===== src/rtl/pr_bus_arbiter_if.sv =====
// Signal bundle shared by the two requesters, the arbiter and the two devices.
// The slave modport is the arbiter's view; the master modport is the view of
// everything around it (CPU MEM stage, DMA/debug port, timer and IO devices).
interface pr_bus_arbiter_if;
  // Requester 0: CPU MEM stage
  logic        m0_req;
  logic        m0_we;
  logic [29:0] m0_addr;
  logic [31:0] m0_wd;
  logic        m0_ack;
  logic [31:0] m0_rd;
  logic        m0_err;
  logic        m0_stall;

  // Requester 1: DMA / debug
  logic        m1_req;
  logic        m1_we;
  logic [29:0] m1_addr;
  logic [31:0] m1_wd;
  logic        m1_ack;
  logic [31:0] m1_rd;
  logic        m1_err;

  // Shared device bus (sel bit0 = timer, bit1 = IO)
  logic [29:0] dev_addr;
  logic [31:0] dev_wd;
  logic        dev_we;
  logic [1:0]  dev_sel;
  logic [31:0] dev0_rd;
  logic [31:0] dev1_rd;
  logic        dev0_ready;
  logic        dev1_ready;

  modport slave (
    input  m0_req, m0_we, m0_addr, m0_wd,
    output m0_ack, m0_rd, m0_err, m0_stall,
    input  m1_req, m1_we, m1_addr, m1_wd,
    output m1_ack, m1_rd, m1_err,
    output dev_addr, dev_wd, dev_we, dev_sel,
    input  dev0_rd, dev1_rd, dev0_ready, dev1_ready
  );

  modport master (
    output m0_req, m0_we, m0_addr, m0_wd,
    input  m0_ack, m0_rd, m0_err, m0_stall,
    output m1_req, m1_we, m1_addr, m1_wd,
    input  m1_ack, m1_rd, m1_err,
    input  dev_addr, dev_wd, dev_we, dev_sel,
    output dev0_rd, dev1_rd, dev0_ready, dev1_ready
  );
endinterface


===== src/rtl/pr_bus_arbiter.sv =====
// Two-requester bus arbiter for the timer/IO device window.
// m0 (CPU) normally wins; m1 (DMA/debug) wins once it has waited 4 idle
// cycles. Mapped accesses run IDLE -> BUSYx -> ack; unmapped accesses and
// transactions whose device never answers within 15 busy cycles ack with err.
module pr_bus_arbiter (
  input  logic            clk,
  input  logic            rst,   // synchronous, active low
  pr_bus_arbiter_if.slave bus
);

  typedef enum logic [1:0] {
    IDLE  = 2'b00,
    BUSY0 = 2'b01,
    BUSY1 = 2'b10
  } state_e;

  // Word-address pages (byte address >> 4) of the two 16-byte device windows.
  localparam logic [27:0] DEV0_PAGE  = 28'h00007F0;
  localparam logic [27:0] DEV1_PAGE  = 28'h00007F1;
  localparam logic [2:0]  STARVE_MAX = 3'd4;
  // wait counter value in the 15th busy cycle; no ready by then means abort
  localparam logic [3:0]  WAIT_LAST  = 4'd14;

  // One-hot device select for a word address, 2'b00 when unmapped.
  function automatic logic [1:0] decode(input logic [29:0] addr);
    logic [1:0] sel;
    sel = 2'b00;
    if (addr[29:2] == DEV0_PAGE)      sel = 2'b01;
    else if (addr[29:2] == DEV1_PAGE) sel = 2'b10;
    return sel;
  endfunction

  state_e      state_q,  state_d;
  logic [2:0]  starve_q, starve_d;
  logic [3:0]  wait_q,   wait_d;
  logic [29:0] addr_q,   addr_d;
  logic [31:0] wd_q,     wd_d;
  logic        we_q,     we_d;
  logic        ack0_q,   ack0_d;
  logic        ack1_q,   ack1_d;
  logic        err_q,    err_d;
  logic [31:0] rd_q,     rd_d;

  logic        busy;
  logic [1:0]  busy_sel;
  logic        busy_ready;
  logic [31:0] busy_rd;
  logic [1:0]  m0_sel;
  logic [1:0]  m1_sel;
  logic        grant0;
  logic        grant1;

  // The latched address is always mapped while busy, so it names the device;
  // the other device's ready and read data are never looked at.
  assign busy       = (state_q != IDLE);
  assign busy_sel   = decode(addr_q);
  assign busy_ready = |(busy_sel & {bus.dev1_ready, bus.dev0_ready});
  assign busy_rd    = busy_sel[1] ? bus.dev1_rd : bus.dev0_rd;
  assign m0_sel     = decode(bus.m0_addr);
  assign m1_sel     = decode(bus.m1_addr);

  // Arbitration: only from IDLE and never in an ack cycle; m1 wins once starved.
  always_comb begin
    // NOTE: every output of a combinational block gets a default first, so no
    // path can leave it unassigned and infer a latch.
    grant0 = 1'b0;
    grant1 = 1'b0;
    if (state_q == IDLE && !ack0_q && !ack1_q) begin
      if (bus.m0_req && (!bus.m1_req || starve_q < STARVE_MAX)) grant0 = 1'b1;
      else if (bus.m1_req)                                     grant1 = 1'b1;
    end
  end

  // Next state, starvation/wait counters, bus registers and ack/response.
  always_comb begin
    state_d  = state_q;
    starve_d = starve_q;
    wait_d   = wait_q;
    addr_d   = addr_q;
    wd_d     = wd_q;
    we_d     = we_q;
    ack0_d   = 1'b0;
    ack1_d   = 1'b0;
    err_d    = 1'b0;
    rd_d     = '0;

    unique case (state_q)
      IDLE: begin
        wait_d = '0;
        if (grant1)                                    starve_d = '0;
        else if (bus.m1_req && starve_q != STARVE_MAX) starve_d = starve_q + 3'd1;

        if (grant0) begin
          if (m0_sel != 2'b00) begin
            addr_d  = bus.m0_addr;
            wd_d    = bus.m0_wd;
            we_d    = bus.m0_we;
            state_d = BUSY0;
          end else begin
            ack0_d = 1'b1;
            err_d  = 1'b1;
          end
        end else if (grant1) begin
          if (m1_sel != 2'b00) begin
            addr_d  = bus.m1_addr;
            wd_d    = bus.m1_wd;
            we_d    = bus.m1_we;
            state_d = BUSY1;
          end else begin
            ack1_d = 1'b1;
            err_d  = 1'b1;
          end
        end
      end

      BUSY0, BUSY1: begin
        if (busy_ready || wait_q == WAIT_LAST) begin
          state_d = IDLE;
          wait_d  = '0;
          ack0_d  = (state_q == BUSY0);
          ack1_d  = (state_q == BUSY1);
          if (busy_ready) rd_d  = we_q ? '0 : busy_rd;
          else            err_d = 1'b1;
        end else begin
          wait_d = wait_q + 4'd1;
        end
      end

      default: state_d = IDLE;
    endcase
  end

  // State and data registers with synchronous active-low reset.
  always_ff @(posedge clk) begin
    // NOTE: clocked state uses non-blocking assignments so every flop samples
    // the pre-edge values regardless of statement order.
    if (!rst) begin
      state_q  <= IDLE;
      starve_q <= '0;
      wait_q   <= '0;
      addr_q   <= '0;
      wd_q     <= '0;
      we_q     <= 1'b0;
      ack0_q   <= 1'b0;
      ack1_q   <= 1'b0;
      err_q    <= 1'b0;
      rd_q     <= '0;
    end else begin
      state_q  <= state_d;
      starve_q <= starve_d;
      wait_q   <= wait_d;
      addr_q   <= addr_d;
      wd_q     <= wd_d;
      we_q     <= we_d;
      ack0_q   <= ack0_d;
      ack1_q   <= ack1_d;
      err_q    <= err_d;
      rd_q     <= rd_d;
    end
  end

  // Responses are gated by their own ack so only the acked requester sees data.
  assign bus.m0_ack   = ack0_q;
  assign bus.m0_rd    = ack0_q ? rd_q : '0;
  assign bus.m0_err   = ack0_q & err_q;
  assign bus.m0_stall = bus.m0_req & ~ack0_q;

  assign bus.m1_ack   = ack1_q;
  assign bus.m1_rd    = ack1_q ? rd_q : '0;
  assign bus.m1_err   = ack1_q & err_q;

  // Device bus is driven from the bus registers only while busy; the write
  // strobe is limited to the first busy cycle so wait states never re-write.
  assign bus.dev_sel  = busy ? busy_sel : 2'b00;
  assign bus.dev_addr = busy ? addr_q : '0;
  assign bus.dev_wd   = busy ? wd_q : '0;
  assign bus.dev_we   = busy & we_q & (wait_q == 4'd0);

endmodule


===== src/flat_wrapper.sv =====
// flat-port wrapper written by rule: the top's interface ports become plain ports
module pr_bus_arbiter_flat 
  (clk, rst, bus_m0_req, bus_m0_we, bus_m0_addr, bus_m0_wd, bus_m0_ack, bus_m0_rd, bus_m0_err, bus_m0_stall, bus_m1_req, bus_m1_we, bus_m1_addr, bus_m1_wd, bus_m1_ack, bus_m1_rd, bus_m1_err, bus_dev_addr, bus_dev_wd, bus_dev_we, bus_dev_sel, bus_dev0_rd, bus_dev1_rd, bus_dev0_ready, bus_dev1_ready);
  pr_bus_arbiter_if bus_i ();
  input  logic clk;
  input  logic rst;
  input wire logic [$bits(bus_i.m0_req)-1:0] bus_m0_req;
  input wire logic [$bits(bus_i.m0_we)-1:0] bus_m0_we;
  input wire logic [$bits(bus_i.m0_addr)-1:0] bus_m0_addr;
  input wire logic [$bits(bus_i.m0_wd)-1:0] bus_m0_wd;
  output wire logic [$bits(bus_i.m0_ack)-1:0] bus_m0_ack;
  output wire logic [$bits(bus_i.m0_rd)-1:0] bus_m0_rd;
  output wire logic [$bits(bus_i.m0_err)-1:0] bus_m0_err;
  output wire logic [$bits(bus_i.m0_stall)-1:0] bus_m0_stall;
  input wire logic [$bits(bus_i.m1_req)-1:0] bus_m1_req;
  input wire logic [$bits(bus_i.m1_we)-1:0] bus_m1_we;
  input wire logic [$bits(bus_i.m1_addr)-1:0] bus_m1_addr;
  input wire logic [$bits(bus_i.m1_wd)-1:0] bus_m1_wd;
  output wire logic [$bits(bus_i.m1_ack)-1:0] bus_m1_ack;
  output wire logic [$bits(bus_i.m1_rd)-1:0] bus_m1_rd;
  output wire logic [$bits(bus_i.m1_err)-1:0] bus_m1_err;
  output wire logic [$bits(bus_i.dev_addr)-1:0] bus_dev_addr;
  output wire logic [$bits(bus_i.dev_wd)-1:0] bus_dev_wd;
  output wire logic [$bits(bus_i.dev_we)-1:0] bus_dev_we;
  output wire logic [$bits(bus_i.dev_sel)-1:0] bus_dev_sel;
  input wire logic [$bits(bus_i.dev0_rd)-1:0] bus_dev0_rd;
  input wire logic [$bits(bus_i.dev1_rd)-1:0] bus_dev1_rd;
  input wire logic [$bits(bus_i.dev0_ready)-1:0] bus_dev0_ready;
  input wire logic [$bits(bus_i.dev1_ready)-1:0] bus_dev1_ready;
  assign bus_i.m0_req = bus_m0_req;
  assign bus_i.m0_we = bus_m0_we;
  assign bus_i.m0_addr = bus_m0_addr;
  assign bus_i.m0_wd = bus_m0_wd;
  assign bus_m0_ack = bus_i.m0_ack;
  assign bus_m0_rd = bus_i.m0_rd;
  assign bus_m0_err = bus_i.m0_err;
  assign bus_m0_stall = bus_i.m0_stall;
  assign bus_i.m1_req = bus_m1_req;
  assign bus_i.m1_we = bus_m1_we;
  assign bus_i.m1_addr = bus_m1_addr;
  assign bus_i.m1_wd = bus_m1_wd;
  assign bus_m1_ack = bus_i.m1_ack;
  assign bus_m1_rd = bus_i.m1_rd;
  assign bus_m1_err = bus_i.m1_err;
  assign bus_dev_addr = bus_i.dev_addr;
  assign bus_dev_wd = bus_i.dev_wd;
  assign bus_dev_we = bus_i.dev_we;
  assign bus_dev_sel = bus_i.dev_sel;
  assign bus_i.dev0_rd = bus_dev0_rd;
  assign bus_i.dev1_rd = bus_dev1_rd;
  assign bus_i.dev0_ready = bus_dev0_ready;
  assign bus_i.dev1_ready = bus_dev1_ready;
  pr_bus_arbiter u_core (.clk(clk), .rst(rst), .bus(bus_i));
endmodule

===== config.mk =====
export PLATFORM = asap7
export DESIGN_NAME = pr_bus_arbiter_flat
export DESIGN_NICKNAME = d
export VERILOG_FILES = /design/src/rtl/pr_bus_arbiter_if.sv /design/src/rtl/pr_bus_arbiter.sv /design/src/flat_wrapper.sv
export SDC_FILE = /design/constraint.sdc
export NUM_CORES = 1
export LEC_CHECK = 0
export BUFFER_PORTS_ARGS = -buffer_cell BUFx4_ASAP7_75t_R
export CAP_MARGIN = 25
export CORE_UTILIZATION = 49
export CORNER = WC
export DETAILED_ROUTE_END_ITERATION = 6
export GPL_TIMING_DRIVEN = 1
export PLACE_DENSITY = 0.85
export SLEW_MARGIN = 10
export SYNTH_ARGS = -nofsm -noshare
export SYNTH_HDL_FRONTEND = slang
export SYNTH_SLANG_ARGS = --single-unit

===== constraint.sdc =====
# times in ps, capacitances in fF
create_clock -name clk -period 680 [get_ports clk]
set_input_delay 204 -clock clk [delete_from_list [all_inputs] [get_ports clk]]
set_output_delay 204 -clock clk [all_outputs]
set_load 2 [all_outputs]

===== asap7_excerpts/config.mk =====
# Excerpt of asap7/config.mk
# The design's config.mk overrides what is set with ?=.
export DONT_USE_CELLS          = *x1p*_ASAP7* *xp*_ASAP7*
export DONT_USE_CELLS          += SDF* ICG*
export IO_PLACER_H             ?= M4
export IO_PLACER_V             ?= M5
export PLACE_DENSITY ?= 0.60
export MIN_ROUTING_LAYER       ?= M2
export MIN_CLK_ROUTING_LAYER   ?= M4
export MAX_ROUTING_LAYER       ?= M7

===== asap7_excerpts/tech.lef =====
# Excerpt of asap7/lef/asap7_tech_1x_201209.lef
LAYER M1
  TYPE ROUTING ;
  DIRECTION VERTICAL ;
  PITCH 0.036 ;
  WIDTH 0.018 ;
END M1
LAYER M2
  TYPE ROUTING ;
  DIRECTION HORIZONTAL ;
  WIDTH 0.018 ;
  PITCH 0.045 0.036 ;
END M2
LAYER M3
  TYPE ROUTING ;
  DIRECTION VERTICAL ;
  PITCH 0.036 ;
  WIDTH 0.018 ;
END M3
LAYER M4
  TYPE ROUTING ;
  DIRECTION HORIZONTAL ;
  PITCH 0.048 ;
  WIDTH 0.024 ;
END M4
LAYER M5
  TYPE ROUTING ;
  DIRECTION VERTICAL ;
  PITCH 0.048 ;
  WIDTH 0.024 ;
END M5
LAYER M6
  TYPE ROUTING ;
  DIRECTION HORIZONTAL ;
  PITCH 0.064 ;
  WIDTH 0.032 ;
END M6
LAYER M7
  TYPE ROUTING ;
  DIRECTION VERTICAL ;
  PITCH 0.064 ;
  WIDTH 0.032 ;
  TYPE ROUTING ;
  DIRECTION VERTICAL ;
END M7
# Excerpt of asap7/lef/asap7sc7p5t_28_R_1x_220121a.lef
SITE asap7sc7p5t
  CLASS CORE ;
  SIZE 0.054 BY 0.270 ;
END asap7sc7p5t

===== asap7_excerpts/setRC.tcl =====
# Excerpt of asap7/setRC.tcl
# Resistance in kohm and capacitance in fF, per um of wire. Final timing uses extracted values instead.
set_layer_rc -layer M2 -resistance 4.62311E-02 -capacitance 1.84542E-01
set_layer_rc -layer M3 -resistance 3.63251E-02 -capacitance 1.53955E-01
set_layer_rc -layer M4 -resistance 2.03083E-02 -capacitance 1.89434E-01
set_layer_rc -layer M5 -resistance 1.93005E-02 -capacitance 1.71593E-01
set_layer_rc -layer M6 -resistance 1.18619E-02 -capacitance 1.76146E-01
set_layer_rc -layer M7 -resistance 1.25311E-02 -capacitance 1.47030E-01
set_wire_rc -signal -resistance 3.23151E-02 -capacitance 1.73323E-01
set_wire_rc -clock -resistance 5.13971E-02 -capacitance 1.44549E-01

===== asap7_excerpts/cells.lib =====
/* Parts of the Liberty data used for synthesis and timing (excerpt, values as in the source).
   Cells: for some kinds of gate, the type with the most total area after synthesis of the first
   run. Some cells of the worst setup path after synthesis of the first run are included. Delay
   tables are given for some arcs of that path, cut to the rows and columns near its slews and
   loads. Of an arc's conditions, only those that set its delay on the path are kept. Units and
   nominal conditions, the same in each file, are given once. Everything else is left out. */
/* asap7/lib/NLDM/asap7sc7p5t_AO_RVT_SS_nldm_211120.lib.gz */
library (asap7sc7p5t_AO_RVT_SS_nldm_211120) {
  delay_model : table_lookup;
  capacitive_load_unit (1,ff);
  leakage_power_unit : "1pW";
  time_unit : "1ps";
  voltage_unit : "1V";
  nom_temperature : 100;
  nom_voltage : 0.63;
  operating_conditions (PVT_0P63V_100C) {
    process : 1;
    temperature : 100;
    voltage : 0.63;
  }
  lu_table_template (delay_template_7x7_x1) {
    variable_1 : input_net_transition;
    variable_2 : total_output_net_capacitance;
  }
  cell (AO21x1_ASAP7_75t_R) {
    area : 0.08748;
    leakage_power () {
      value : 1595.57;
    }
    pin (Y) {
      direction : output;
      function : "(A1 * A2) + (B)";
    }
    pin (A1) {
      direction : input;
      capacitance : 0.514506;
      rise_capacitance : 0.514506;
      fall_capacitance : 0.50706;
    }
    pin (A2) {
      direction : input;
      capacitance : 0.528252;
      rise_capacitance : 0.528014;
      fall_capacitance : 0.528252;
    }
    pin (B) {
      direction : input;
      capacitance : 0.529141;
      rise_capacitance : 0.525341;
      fall_capacitance : 0.529141;
    }
  }
  cell (AO21x2_ASAP7_75t_R) {
    area : 0.10206;
    pin (Y) {
      direction : output;
      function : "(A1 * A2) + (B)";
      timing () {
        related_pin : "B";
        timing_sense : positive_unate;
        timing_type : combinational;
        when : "(!A1 * A2)";
        cell_rise (delay_template_7x7_x1) {
          index_1 ("5, 10, 20, 40");
          index_2 ("1.44, 2.88");
          values ( \
            "22.1918, 27.3728", \
            "24.0494, 29.1886", \
            "27.6767, 32.8423", \
            "34.3185, 39.5038" \
          );
        }
      }
    }
    pin (A1) {
      direction : input;
      capacitance : 0.514953;
      rise_capacitance : 0.514953;
      fall_capacitance : 0.508024;
    }
    pin (A2) {
      direction : input;
      capacitance : 0.529686;
      rise_capacitance : 0.529686;
      fall_capacitance : 0.529582;
    }
    pin (B) {
      direction : input;
      capacitance : 0.530288;
      rise_capacitance : 0.526534;
      fall_capacitance : 0.530288;
    }
  }
}
/* asap7/lib/NLDM/asap7sc7p5t_INVBUF_RVT_SS_nldm_220122.lib.gz */
library (asap7sc7p5t_INVBUF_RVT_SS_nldm_211120) {
  lu_table_template (delay_template_7x7_x1) {
    variable_1 : input_net_transition;
    variable_2 : total_output_net_capacitance;
  }
  cell (BUFx6f_ASAP7_75t_R) {
    area : 0.1458;
    pin (Y) {
      direction : output;
      function : "A";
      timing () {
        related_pin : "A";
        timing_sense : positive_unate;
        timing_type : combinational;
        cell_rise (delay_template_7x7_x1) {
          index_1 ("20, 40, 80");
          index_2 ("2.88, 5.76, 11.52");
          values ( \
            "26.0903, 29.8465, 36.5101", \
            "32.6793, 36.4116, 43.1712", \
            "41.9632, 45.89, 52.7456" \
          );
        }
      }
    }
    pin (A) {
      direction : input;
      capacitance : 1.11924;
      rise_capacitance : 1.11924;
      fall_capacitance : 1.11802;
    }
  }
}
/* asap7/lib/NLDM/asap7sc7p5t_OA_RVT_SS_nldm_211120.lib.gz */
library (asap7sc7p5t_OA_RVT_SS_nldm_211120) {
  cell (OA21x2_ASAP7_75t_R) {
    area : 0.10206;
    leakage_power () {
      value : 2495.68;
    }
    pin (Y) {
      direction : output;
      function : "(A1 * B) + (A2 * B)";
    }
    pin (A1) {
      direction : input;
      capacitance : 0.513005;
      rise_capacitance : 0.508331;
      fall_capacitance : 0.513005;
    }
    pin (A2) {
      direction : input;
      capacitance : 0.542924;
      rise_capacitance : 0.542924;
      fall_capacitance : 0.542145;
    }
    pin (B) {
      direction : input;
      capacitance : 0.531608;
      rise_capacitance : 0.531608;
      fall_capacitance : 0.525547;
    }
  }
}
/* asap7/lib/NLDM/asap7sc7p5t_SEQ_RVT_SS_nldm_220123.lib */
library (asap7sc7p5t_SEQ_RVT_SS_nldm_220123) {
  cell (DFFHQNx1_ASAP7_75t_R) {
    area : 0.2916;
    leakage_power () {
      value : 3148.24;
    }
    pin (QN) {
      direction : output;
      function : "IQN";
    }
    pin (CLK) {
      direction : input;
      capacitance : 0.446638;
      rise_capacitance : 0.446567;
      fall_capacitance : 0.446638;
    }
    pin (D) {
      direction : input;
      capacitance : 0.524726;
      rise_capacitance : 0.524726;
      fall_capacitance : 0.518657;
    }
    ff (IQN,IQNN) {
      clocked_on : "CLK";
      next_state : "!D";
    }
  }
}
/* asap7/lib/NLDM/asap7sc7p5t_SIMPLE_RVT_SS_nldm_211120.lib.gz */
library (asap7sc7p5t_SIMPLE_RVT_SS_nldm_211120) {
  lu_table_template (delay_template_7x7_x1) {
    variable_1 : input_net_transition;
    variable_2 : total_output_net_capacitance;
  }
  cell (AND2x2_ASAP7_75t_R) {
    area : 0.08748;
    leakage_power () {
      value : 2258.46;
    }
    pin (Y) {
      direction : output;
      function : "(A * B)";
    }
    pin (A) {
      direction : input;
      capacitance : 0.447496;
      rise_capacitance : 0.447496;
      fall_capacitance : 0.437154;
    }
    pin (B) {
      direction : input;
      capacitance : 0.490388;
      rise_capacitance : 0.489888;
      fall_capacitance : 0.490388;
    }
  }
  cell (AND3x1_ASAP7_75t_R) {
    area : 0.08748;
    pin (Y) {
      direction : output;
      function : "(A * B * C)";
      timing () {
        related_pin : "B";
        timing_sense : positive_unate;
        timing_type : combinational;
        cell_rise (delay_template_7x7_x1) {
          index_1 ("10, 20, 40");
          index_2 ("0.72, 1.44, 2.88");
          values ( \
            "34.9345, 40.8306, 51.0762", \
            "37.3614, 43.2361, 53.491", \
            "42.0792, 47.922, 58.1606" \
          );
        }
      }
    }
    pin (A) {
      direction : input;
      capacitance : 0.548668;
      rise_capacitance : 0.547046;
      fall_capacitance : 0.548668;
    }
    pin (B) {
      direction : input;
      capacitance : 0.511133;
      rise_capacitance : 0.511133;
      fall_capacitance : 0.501984;
    }
    pin (C) {
      direction : input;
      capacitance : 0.510343;
      rise_capacitance : 0.510343;
      fall_capacitance : 0.499426;
    }
  }
  cell (NOR2x1_ASAP7_75t_R) {
    area : 0.08748;
    leakage_power () {
      value : 1352.53;
    }
    pin (Y) {
      direction : output;
      function : "(!A * !B)";
      timing () {
        related_pin : "A";
        timing_sense : negative_unate;
        timing_type : combinational;
        cell_rise (delay_template_7x7_x1) {
          index_1 ("20, 40, 80");
          index_2 ("1.44, 2.88, 5.76");
          values ( \
            "23.1218, 32.4145, 50.7577", \
            "27.9085, 37.6717, 56.067", \
            "33.9783, 45.6601, 66.0198" \
          );
        }
      }
    }
    pin (A) {
      direction : input;
      capacitance : 0.940205;
      rise_capacitance : 0.913092;
      fall_capacitance : 0.940205;
    }
    pin (B) {
      direction : input;
      capacitance : 0.955654;
      rise_capacitance : 0.955654;
      fall_capacitance : 0.953931;
    }
  }
  cell (OR4x1_ASAP7_75t_R) {
    area : 0.10206;
    pin (Y) {
      direction : output;
      function : "(A) + (B) + (C) + (D)";
      timing () {
        related_pin : "D";
        timing_sense : positive_unate;
        timing_type : combinational;
        cell_fall (delay_template_7x7_x1) {
          index_1 ("5, 10");
          index_2 ("0.72, 1.44");
          values ( \
            "56.8821, 63.1783", \
            "57.9101, 64.2198" \
          );
        }
      }
    }
    pin (A) {
      direction : input;
      capacitance : 0.553988;
      rise_capacitance : 0.553988;
      fall_capacitance : 0.55117;
    }
    pin (B) {
      direction : input;
      capacitance : 0.50988;
      rise_capacitance : 0.503481;
      fall_capacitance : 0.50988;
    }
    pin (C) {
      direction : input;
      capacitance : 0.505853;
      rise_capacitance : 0.497947;
      fall_capacitance : 0.505853;
    }
    pin (D) {
      direction : input;
      capacitance : 0.524946;
      rise_capacitance : 0.515291;
      fall_capacitance : 0.524946;
    }
  }
}

; ---- The excerpt's cells in the synthesized netlist of the first run
[synth_cell_usage]
columns = cell_type, n, area_um2
row1 = DFFHQNx1, 107, 31.201
row2 = NOR2x1, 169, 14.784
row3 = AND2x2, 119, 10.410
row4 = AO21x1, 74, 6.474
row5 = AND3x1, 55, 4.811
row6 = OA21x2, 44, 4.491
row7 = BUFx6f, 7, 1.021
row8 = OR4x1, 6, 0.612
row9 = AO21x2, 4, 0.408
row10 = types not in the excerpt (24), 162, 15.032
row11 = all cells, 747, 89.244

; ---- Slew, load and delay along the worst setup path after synthesis of the first run
; No wires, ideal clock.
[synth_launch]
kind = input to register
input_arrival_ps = 204.0
[synth_arcs]
columns = cell_type, pins, edges, input_transition_ps, fanout, load_fF, arc_delay_ps, out_arrival_ps
row1 = OR4x1, D to Y, fall to fall, 0.0, 1, 0.47, 53.7, 257.7
row2 = OR5x1, E to Y, fall to fall, 19.7, 1, 0.94, 75.8, 333.5
row3 = NOR2x1, A to Y, fall to rise, 28.6, 3, 1.91, 28.3, 361.8
row4 = AO32x1, A2 to Y, rise to rise, 37.2, 1, 0.59, 39.7, 401.5
row5 = BUFx3, A to Y, rise to rise, 20.1, 7, 6.38, 39.0, 440.5
row6 = BUFx6f, A to Y, rise to rise, 36.3, 10, 5.27, 34.5, 475.1
row7 = AND3x1, B to Y, rise to rise, 19.4, 1, 0.53, 35.6, 510.7
row8 = AO21x2, B to Y, rise to rise, 18.2, 1, 0.52, 23.8, 534.4
[synth_path_end]
arrival_ps = 534.4
t_required_ps = 651.8
setup_slack_ps = 117.3

==> results of run 1 <==
[metrics by stage]
stage	std cells	instance area [sq um]	setup slack, ps	hold slack [ps]	power, uW
global route	1163	125	2.57	96.6	304
detailed placement	1134	122	43.7	91.2	207
finish	1163	125	22.8	92.9	297
floorplan	747	89.2	117	86.1	182
CTS	1156	125	1.09	91.1	298
global placement	1134	122	46.9	90.2	207
[routing by layer]
layer / up-vias / global-route usage (%) / routed length (um)
M1: 3050 / - / -
M2: 3716 / 24.8 / 842
M3: 511 / 22.0 / 1030
M4: 168 / 5.08 / 274
M5: 0 / 4.86 / 146
M6: 0 / 0 / 0
M7: - / 0 / 0
[worst max-delay path by stage]
stage / from / end / slack (ps)
6_report: u_core.addr_q[14] / bus_dev_sel[1] / 23
5_1_grt: u_core.addr_q[14] / bus_dev_sel[0] / 3
4_1_cts: u_core.addr_q[11] / bus_dev_sel[1] / 1
3_5_place_dp: bus_m1_addr[29] / u_core.state_q[1] / 44
3_3_place_gp: bus_m1_addr[29] / u_core.state_q[1] / 47
2_1_floorplan: bus_m1_addr[29] / u_core.wd_q[25] / 117
[worst max-delay path, stage by stage (launching register included)]
cell	delay (ps)
DFFHQNx1	90
AND4x1	48
AND4x1	46
AND3x1	45
AND3x2	50
AND3x1	38
BUFx4	38
[cell usage after synthesis]
library cell	instances
NOR2x1	169
AND2x2	119
DFFHQNx1	107
AO21x1	74
AND3x1	55
OA21x2	44
BUFx2	41
INVx1	33
NOR2x2	20
AND4x1	12
NAND2x1	11
BUFx6f	7
OR4x1	6
AND5x1	5
OR2x2	5
AO21x2	4
AOI21x1	4
BUFx3	4
OA211x2	4
OR3x1	4
OR5x1	4
BUFx12f	2
BUFx4f	2
NAND3x1	2
AND4x2	1
AO22x1	1
AO32x1	1
MAJx2	1
NOR3x1	1
OAI22x1	1
OR2x6	1
XNOR2x2	1
XOR2x2	1
[final cells by class]
cell class / count / area [sq um] / area share (%)
multi-input combinational: 551 / 51.5 / 41.1
timing repair buffer: 358 / 36.0 / 28.7
sequential: 107 / 31.2 / 24.9
tap: 98 / 2.86 / 2.28
clock buffer: 13 / 1.98 / 1.58
inverter: 33 / 1.47 / 1.17
clock inverter: 3 / 0.277 / 0.221
[flip-flops by register name, summed over array words and instances (netlist names)]
signal and count:
u_core.rd_q 32, u_core.wd_q 32, u_core.addr_q 30, u_core.wait_q 4, u_core.starve_q 3, u_core.state_q 2, u_core.bus.m0_ack 1, u_core.bus.m1_ack 1
u_core.err_q 1, u_core.we_q 1
[cells in the final DEF (no fill, tap or decap), types with 5 or more instances in the layout]
cell type / synthesis / routed
BUFx4: 0 / 338
NOR2x1: 169 / 169
AND2x2: 119 / 119
DFFHQNx1: 107 / 105
AO21x1: 74 / 74
AND3x1: 55 / 54
OA21x2: 44 / 44
INVx1: 33 / 32
NOR2x2: 20 / 20
BUFx2: 41 / 18
AND4x1: 12 / 12
NAND2x1: 11 / 11
BUFx3: 4 / 8
OR4x1: 6 / 6
AND5x1: 5 / 5
OR2x2: 5 / 5
[cells by family after synthesis]
family / synth area share, %
AND/OR/NAND/NOR: 43.0
flip-flops: 35.0
AO/OA/AOI/OAI: 14.2
buffers and inverters: 7.35
adder cells (fa/ha/maj): 0.147
XOR/XNOR: 0.359
[power groups by stage]
stage	registers (uW)	logic, uW	clock network (uW)
after floorplan	153	28.3	0
after global placement	153	53.3	0
after global routing	147	55.9	102
final	147	53.6	96.4
after detailed placement	153	53.7	0
after CTS	147	53.8	97.0
[repair_timing]
item,4_1_cts,5_1_grt
gates resized for setup,0,1
setup endpoints to repair,2,2
pin swaps,0,1
setup buffers,6,7
==> metrics.yaml, run 1 <==
fin_tns_setup_ps: 0
wire_per_inst_um: 1.97
htree_levels: 3
grt-ovfl-total: 0
hold_end: "u_core.addr_q[18]"
rsz0062_at_grt: "false"
final.setup_skew_ps: 7.28
antennaDiodeCount: 0
r2r-end: "u_core.wd_q[8]"
crit_type: "reg2out"
drt_pass1_iterations: 4
netSwitchingFraction_pct: 23.2
cp.arrival_ps: 453
ys_seq_area_share_pct: 35.0
netSwitchingPower_uw: 68.9
numCtsBuffers: 9
wl_um: 2290
hold_buffers: 0
r2r_slack_ps: 118
min_path_type: "reg2reg"
gp_congestion: 0.570
grt_pass1_wl_um: 3560
initial_core_util_pct: 50.2
cts_buffer_depth: 2
avgSynthCellArea_sq_um: 0.119
status: "completed"
syn_area_sq_um: 89.2
cts_tree: "done"
grt_pass1_vias: 7137
tightest_slew_ps: 225
drc: 0
cts_num_sinks: 107
final_nets: 1256
syn_nets: 943
dpl.hpwl_um: 1850
cp.required_ps: 476
synth_seq_cells: 107
drtIter0Drc: 145
maxSlewViolCount: 0
fmax_ghz: 1.52
drive_gt1_share_pct: 54.5
relSlewSlack_pct: 29.5
finalCritPeriodShare_pct: 96.6
cts.clk_slew.worst_paths_ps: 47
worstReg2RegStart: "u_core.state_q[0]"
ir_drop_v: 0.00103
period_needed_ps: 657
hold_viol: 0
pwr-share-comb_pct: 18.1
final_util_pct: 70.5
die_w_um: 15.5
critPathLaunchType: "flip-flop"
dieArea_sq_um: 240
rr_worst_depth: 8
yosys.area.top_type: "DFFHQNx1"
hold_depth: 1
netlist_instances: 747
synth.top_cell.area_share_pct: 35.0
fillers: 960
io_pins: 330
cts_root_buf: "BUFx4"
maxCapViolCount: 0
syn_to_final_growth_pct: 40.5
synthDistinctLibCells: 33
worstHoldStart: "u_core.addr_q[18]"
vias_per_cell: 6.40
numPortBuffers: 329
rows: 49
vias: 7445
seqPwrFrac_pct: 49.5
p_per_area_mw_per_mm2: 2370
clkPwrFrac_pct: 32.5
end_kind: "output port"
antenna_left: 0
leakagePower_uw: 2.07
clk_latency_ps: 98
ys_warn_count: 1
chipHeight_um: 15.5
intPower_uw: 226
setup_viol: 0
core_sq_um: 178
grt_max_degree: 52
grt_usage_pct: 11.5
yosys-top-cells-area: "DFFHQNx1, NOR2x1, AND2x2"
critPathMaxFanout: 3
Note: power is estimated with default switching activity, not from simulation.
==> run 2: changes to the inputs <==
- CORE_UTILIZATION: 49 -> 42
- PLACE_DENSITY: 0.85 -> 0.75
==> run 2 against run 1 <==
Net effect: final area hardly changed; combinational power is 0.7% lower; highest routed layer unchanged; clock power is 7% higher; non-clock buffer count is 5 lower; largest power group unchanged; global-route usage is 1.4 points lower; critical path type unchanged.
==> metrics.yaml, run 2 (synthesis gave the netlist of run 1 again) <==
core_sq_um: 208
path_cells: "AND4x1 -> AND4x1 -> AND3x1 -> AND3x2 -> AND3x1 -> BUFx4"
antenna_left: 0
fmax_ghz: 1.51
path_delay_family: "simple AND/OR/NAND/NOR gates"
grt_max_degree: 52
hold_viol: 0
placedCellCount: 1140
final_common_cell: "BUFx4"
critPathMaxFanout: 3
maxCapViolCount: 0
antennaDiodeCount: 0
cts_tree: "done"
relSlewSlack_pct: 30.8
wire_per_inst_um: 2.02
tightest_slew_ps: 222
grt_pass1_wl_um: 3590
worstReg2RegStart: "u_core.addr_q[22]"
crit_start: "u_core.addr_q[27]"
path_buf_inv: 1
drive_gt1_share_pct: 54.3
min_path_type: "reg2reg"
cts_num_sinks: 107
finalInstanceArea_sq_um: 125
grt-ovfl-total: 0
drc: 0
rows: 53
cts_root_buf: "BUFx4"
fillers: 1135
numCtsBuffers: 9
vias: 7444
reg.largest.list: "u_core.rd_q x32, u_core.wd_q x32, u_core.addr_q x30"
syn_to_final_growth_pct: 40.4
p_per_area_mw_per_mm2: 2420
maxSlewViolCount: 0
grt_usage_pct: 10.1
dieArea_sq_um: 275
ir_drop_v: 0.00131
die_w_um: 16.6
p_total_uw: 303
io_pins: 330
initial_core_util_pct: 42.9
drt_pass1_iterations: 4
period_needed_ps: 664
grt_pass1_vias: 7235
dpl-instance-area_sq_um: 122
numPortBuffers: 329
wl_um: 2360
crit_type: "reg2out"
rsz0062_at_grt: "false"
cp.required_ps: 476
final_nets: 1251
gp_congestion: 0.556
setup_viol: 0
status: "completed"
final.setup_skew_ps: 7.77
cts.clk_slew.worst_paths_ps: 46
leakagePower_uw: 2.06
cp.arrival_ps: 460
cp_slowest_cell: "DFFHQNx1"
critPathLaunchType: "flip-flop"
clk_latency_ps: 99
chipHeight_um: 16.6
vias_per_cell: 6.39
finalCritPeriodShare_pct: 97.7
slowest_delay_ps: 90
htree_levels: 3
final_cells: 1165
fin_tns_setup_ps: 0
cts_buffer_depth: 2
worstHoldStart: "u_core.addr_q[18]"
end_kind: "output port"
dpl.hpwl_um: 1850
drtIter0Drc: 121
final_cell_mix: "BUFx4, NOR2x1, AND2x2"
==> run 2: cell types whose count changed in the layout (fill, tap and decap cells not counted), sizes merged <==
cell / delta
BUF: -5
INV: -1
==> run 2: power breakdown <==
part | internal, uW | switching (uW) | total (uW)
clock network | 53.2 | 50.1 | 103
logic | 32.7 | 18.8 | 53.2
registers | 146 | 0.493 | 147
==> run 2: routing by layer <==
metal / GRT usage [%] / share of wire (%) / wire, um / up-vias
M1: - / - / - / 3039
M6: 0 / 0 / 0 / 0
M3: 18.6 / 44 / 1040 / 492
M2: 20.4 / 35 / 832 / 3677
M5: 7.12 / 11 / 256 / 0
M4: 4.09 / 9.7 / 230 / 236
M7: 0 / 0 / 0 / -
==> run 2: cell type report <==
class,count,area [sq um],area share (%)
inverter,33,1.46,1.16
sequential,107,31.2,24.9
timing repair buffer,353,35.6,28.4
multi-input combinational,551,51.5,41.1
clock inverter,2,0.219,0.174
clock buffer,13,2.20,1.76
tap,106,3.09,2.47
==> run 2: path summary, 6_finish.rpt <==
check                 endpoint  slack [ps]  cells past startpoint
max             bus_dev_sel[1]          16                      6
min          u_core.addr_q[18]          96                      1
max reg2reg     u_core.rd_q[5]         146                      8
min reg2reg  u_core.addr_q[18]          96                      1
==> run 2: through the flow <==
stage,hold WS (ps),setup WS (ps),util (%)
global route,95.7,0.441,60.3
finish,96.1,15.7,60.3
global placement,90.0,42.1,58.8
detailed placement,89.9,38.8,58.8
CTS,93.9,7.16,60.3
floorplan,86.1,117,-
==> run 2: repair_timing <==
item | CTS | global route
setup endpoints to repair | 3 | 2
resized for setup | 1 | 1
hold buffers | 0 | 0
cloned | 0 | 0
setup buffers | 9 | 1
hold endpoints to repair | 0 | 0
==> run 3: changes to the inputs <==
- ABC_AREA: default -> 1
- PLACE_DENSITY: 0.75 -> 0.73
==> run 3 against run 2 <==
Net effect: area after synthesis up 15%; flip-flop and latch count unchanged; power about the same; combinational power up 29%; sequential share of layout area down 2.3 points; die area up 13%; critical endpoint unchanged.
==> metrics.yaml, run 3 <==
vias: 8091
finalCritPeriodShare_pct: 96.6
p_per_area_mw_per_mm2: 2200
yosys.area.top_type: "DFFHQNx1"
clk_latency_ps: 99
leakagePower_uw: 1.99
synthFlopType: "DFFHQNx1"
core_sq_um: 240
syn_area_sq_um: 103
top_layer_used: "M5"
endpoint: "bus_dev_sel[1]"
rows: 57
crit_start: "u_core.addr_q[3]"
die_w_um: 17.6
ys_warn_count: 1
maxSlewViolCount: 0
status: "completed"
initial_core_util_pct: 42.8
r2r_slack_ps: 81
reg.largest.list: "u_core.rd_q x32, u_core.wd_q x32, u_core.addr_q x30"
cts_root_buf: "BUFx4"
fmax_ghz: 1.52
fillers: 1333
netlist_instances: 880
antenna_left: 0
register_area_sq_um: 31.2
final_cell_mix: "BUFx4, NOR2x1, INVx1"
r2r-end: "u_core.addr_q[2]"
synth.top_cell.area_share_pct: 30.3
synthTopCellsByCount: "NOR2x1, INVx1, DFFHQNx1"
io_pins: 330
synthArstFlopShare_pct: 0
final.setup_skew_ps: 8.09
crit_type: "reg2out"
dr_wl_m3_um: 1090
rr_worst_depth: 8
wire_per_inst_um: 1.90
drtIter0Drc: 119
setup_viol: 0
period_needed_ps: 657
rsz0062_at_grt: "true"
tightest_slew_ps: 260
cts.clk_slew.worst_paths_ps: 50
relSlewSlack_pct: 18.6
cts_num_sinks: 107
hold_viol: 0
antennaDiodeCount: 0
grt-ovfl-total: 0
syn_to_final_growth_pct: 34.3
synth_seq_cells: 107
dieArea_sq_um: 311
vias_per_cell: 6.22
dpl.hpwl_um: 2040
maxCapViolCount: 0
drt_pass1_iterations: 3
avgSynthCellArea_sq_um: 0.117
chipHeight_um: 17.6
m2_length_um: 895
ir_drop_v: 0.000743
synth_most_common_cell: "NOR2x1"
cp.required_ps: 476
worstReg2RegStart: "u_core.state_q[0]"
final_common_cell: "BUFx4"
gp_congestion: 0.543
final_nets: 1377
critPathLaunchType: "flip-flop"
drc: 0
htree_levels: 3
cp.arrival_ps: 453
yosys-top-cells-area: "DFFHQNx1, NOR2x1, OAI21x1"
final_util_pct: 57.5
final_cells: 1300
syn_nets: 1076
numPortBuffers: 329
multi_input_area_sq_um: 60.9
placedCellCount: 1282
cts_tree: "done"
cts_buffer_depth: 2
synthDistinctLibCells: 30
grt_pass1_vias: 7966
ys_seq_area_share_pct: 30.3
drive_gt1_share_pct: 37.0
min_path_type: "reg2reg"
grt_max_degree: 65
numCtsBuffers: 9
m4_length_um: 352
end_kind: "output port"
grt_pass1_wl_um: 3860
wl_um: 2470
critPathMaxFanout: 4
grt_usage_pct: 9.67
run 3: worst min-delay path by stage:
stage / startpoint / to / slack [ps] / depth (start not counted)
CTS: u_core.addr_q[9] / u_core.addr_q[9] / 91 / 1
global route: u_core.addr_q[7] / u_core.addr_q[7] / 91 / 1
floorplan: u_core.addr_q[12] / u_core.addr_q[12] / 86 / 1
detailed placement: u_core.addr_q[7] / u_core.addr_q[7] / 90 / 1
finish: u_core.addr_q[7] / u_core.addr_q[7] / 86 / 1
global placement: u_core.addr_q[7] / u_core.addr_q[7] / 89 / 1
run 3: logic make-up (layout without fill, tap and decap cells):
group                     Yosys count  after routing  synth area share, %
xor gates and xnor gates            2              2                0.312
and+or+nand+nor                   392            392                 37.2
AOI/OAI and AO/OA                 207            207                 21.8
DFF                               107            107                 30.3
buffers and inverters             172            478                 10.4
run 3: repair_timing:
action	CTS	global route
pin swaps	0	1
hold buffers	0	0
endpoints found under the setup margin	34	23
gates cloned	0	0
gates resized for setup	2	1
setup buffers	0	2
run 3: power breakdown:
| group | switching [uW] | internal, uW |
|---|---|---|
| registers | 1.72 | 147 |
| clock network | 52.9 | 32.5 |
| logic | 31.3 | 35.7 |
| total | 85.9 | 216 |
run 3: routing by layer:
layer,vias up,GRT usage [%]
M1,3386,-
M2,4085,20.7
M3,479,18.0
M4,141,5.41
M5,0,3.57
M6,0,0
M7,-,0
run 3: through the flow:
stage	setup slack [ps]	area [sq um]	power, uW	hold WS, ps	TNS (ps)
after global routing	-5.93	138	312	91.1	-5.93
after CTS	10.9	138	304	90.5	0
after detailed placement	76.0	136	225	90.3	0
after floorplan	112	103	197	86.4	0
final	22.8	138	303	86.1	0
after global placement	80.8	136	224	89.4	0
run 3: critical path, stage by stage (launching register included):
cell and delay, ps:
DFFHQNx1 110, INVx1 27, NOR2x1 20, NAND2x1 22
NOR2x1 19, NAND2x1 38, INVx2 23, NAND2x1 26
NOR2x1 19, BUFx4 48
run 3: cell type report:
| cell class | count | area share [%] |
|---|---|---|
| timing repair buffer | 350 | 25.8 |
| sequential | 107 | 22.6 |
| multi-input combinational | 601 | 44.1 |
| inverter | 112 | 3.61 |
| clock inverter | 5 | 0.517 |
| tap | 114 | 2.41 |
| clock buffer | 11 | 0.961 |
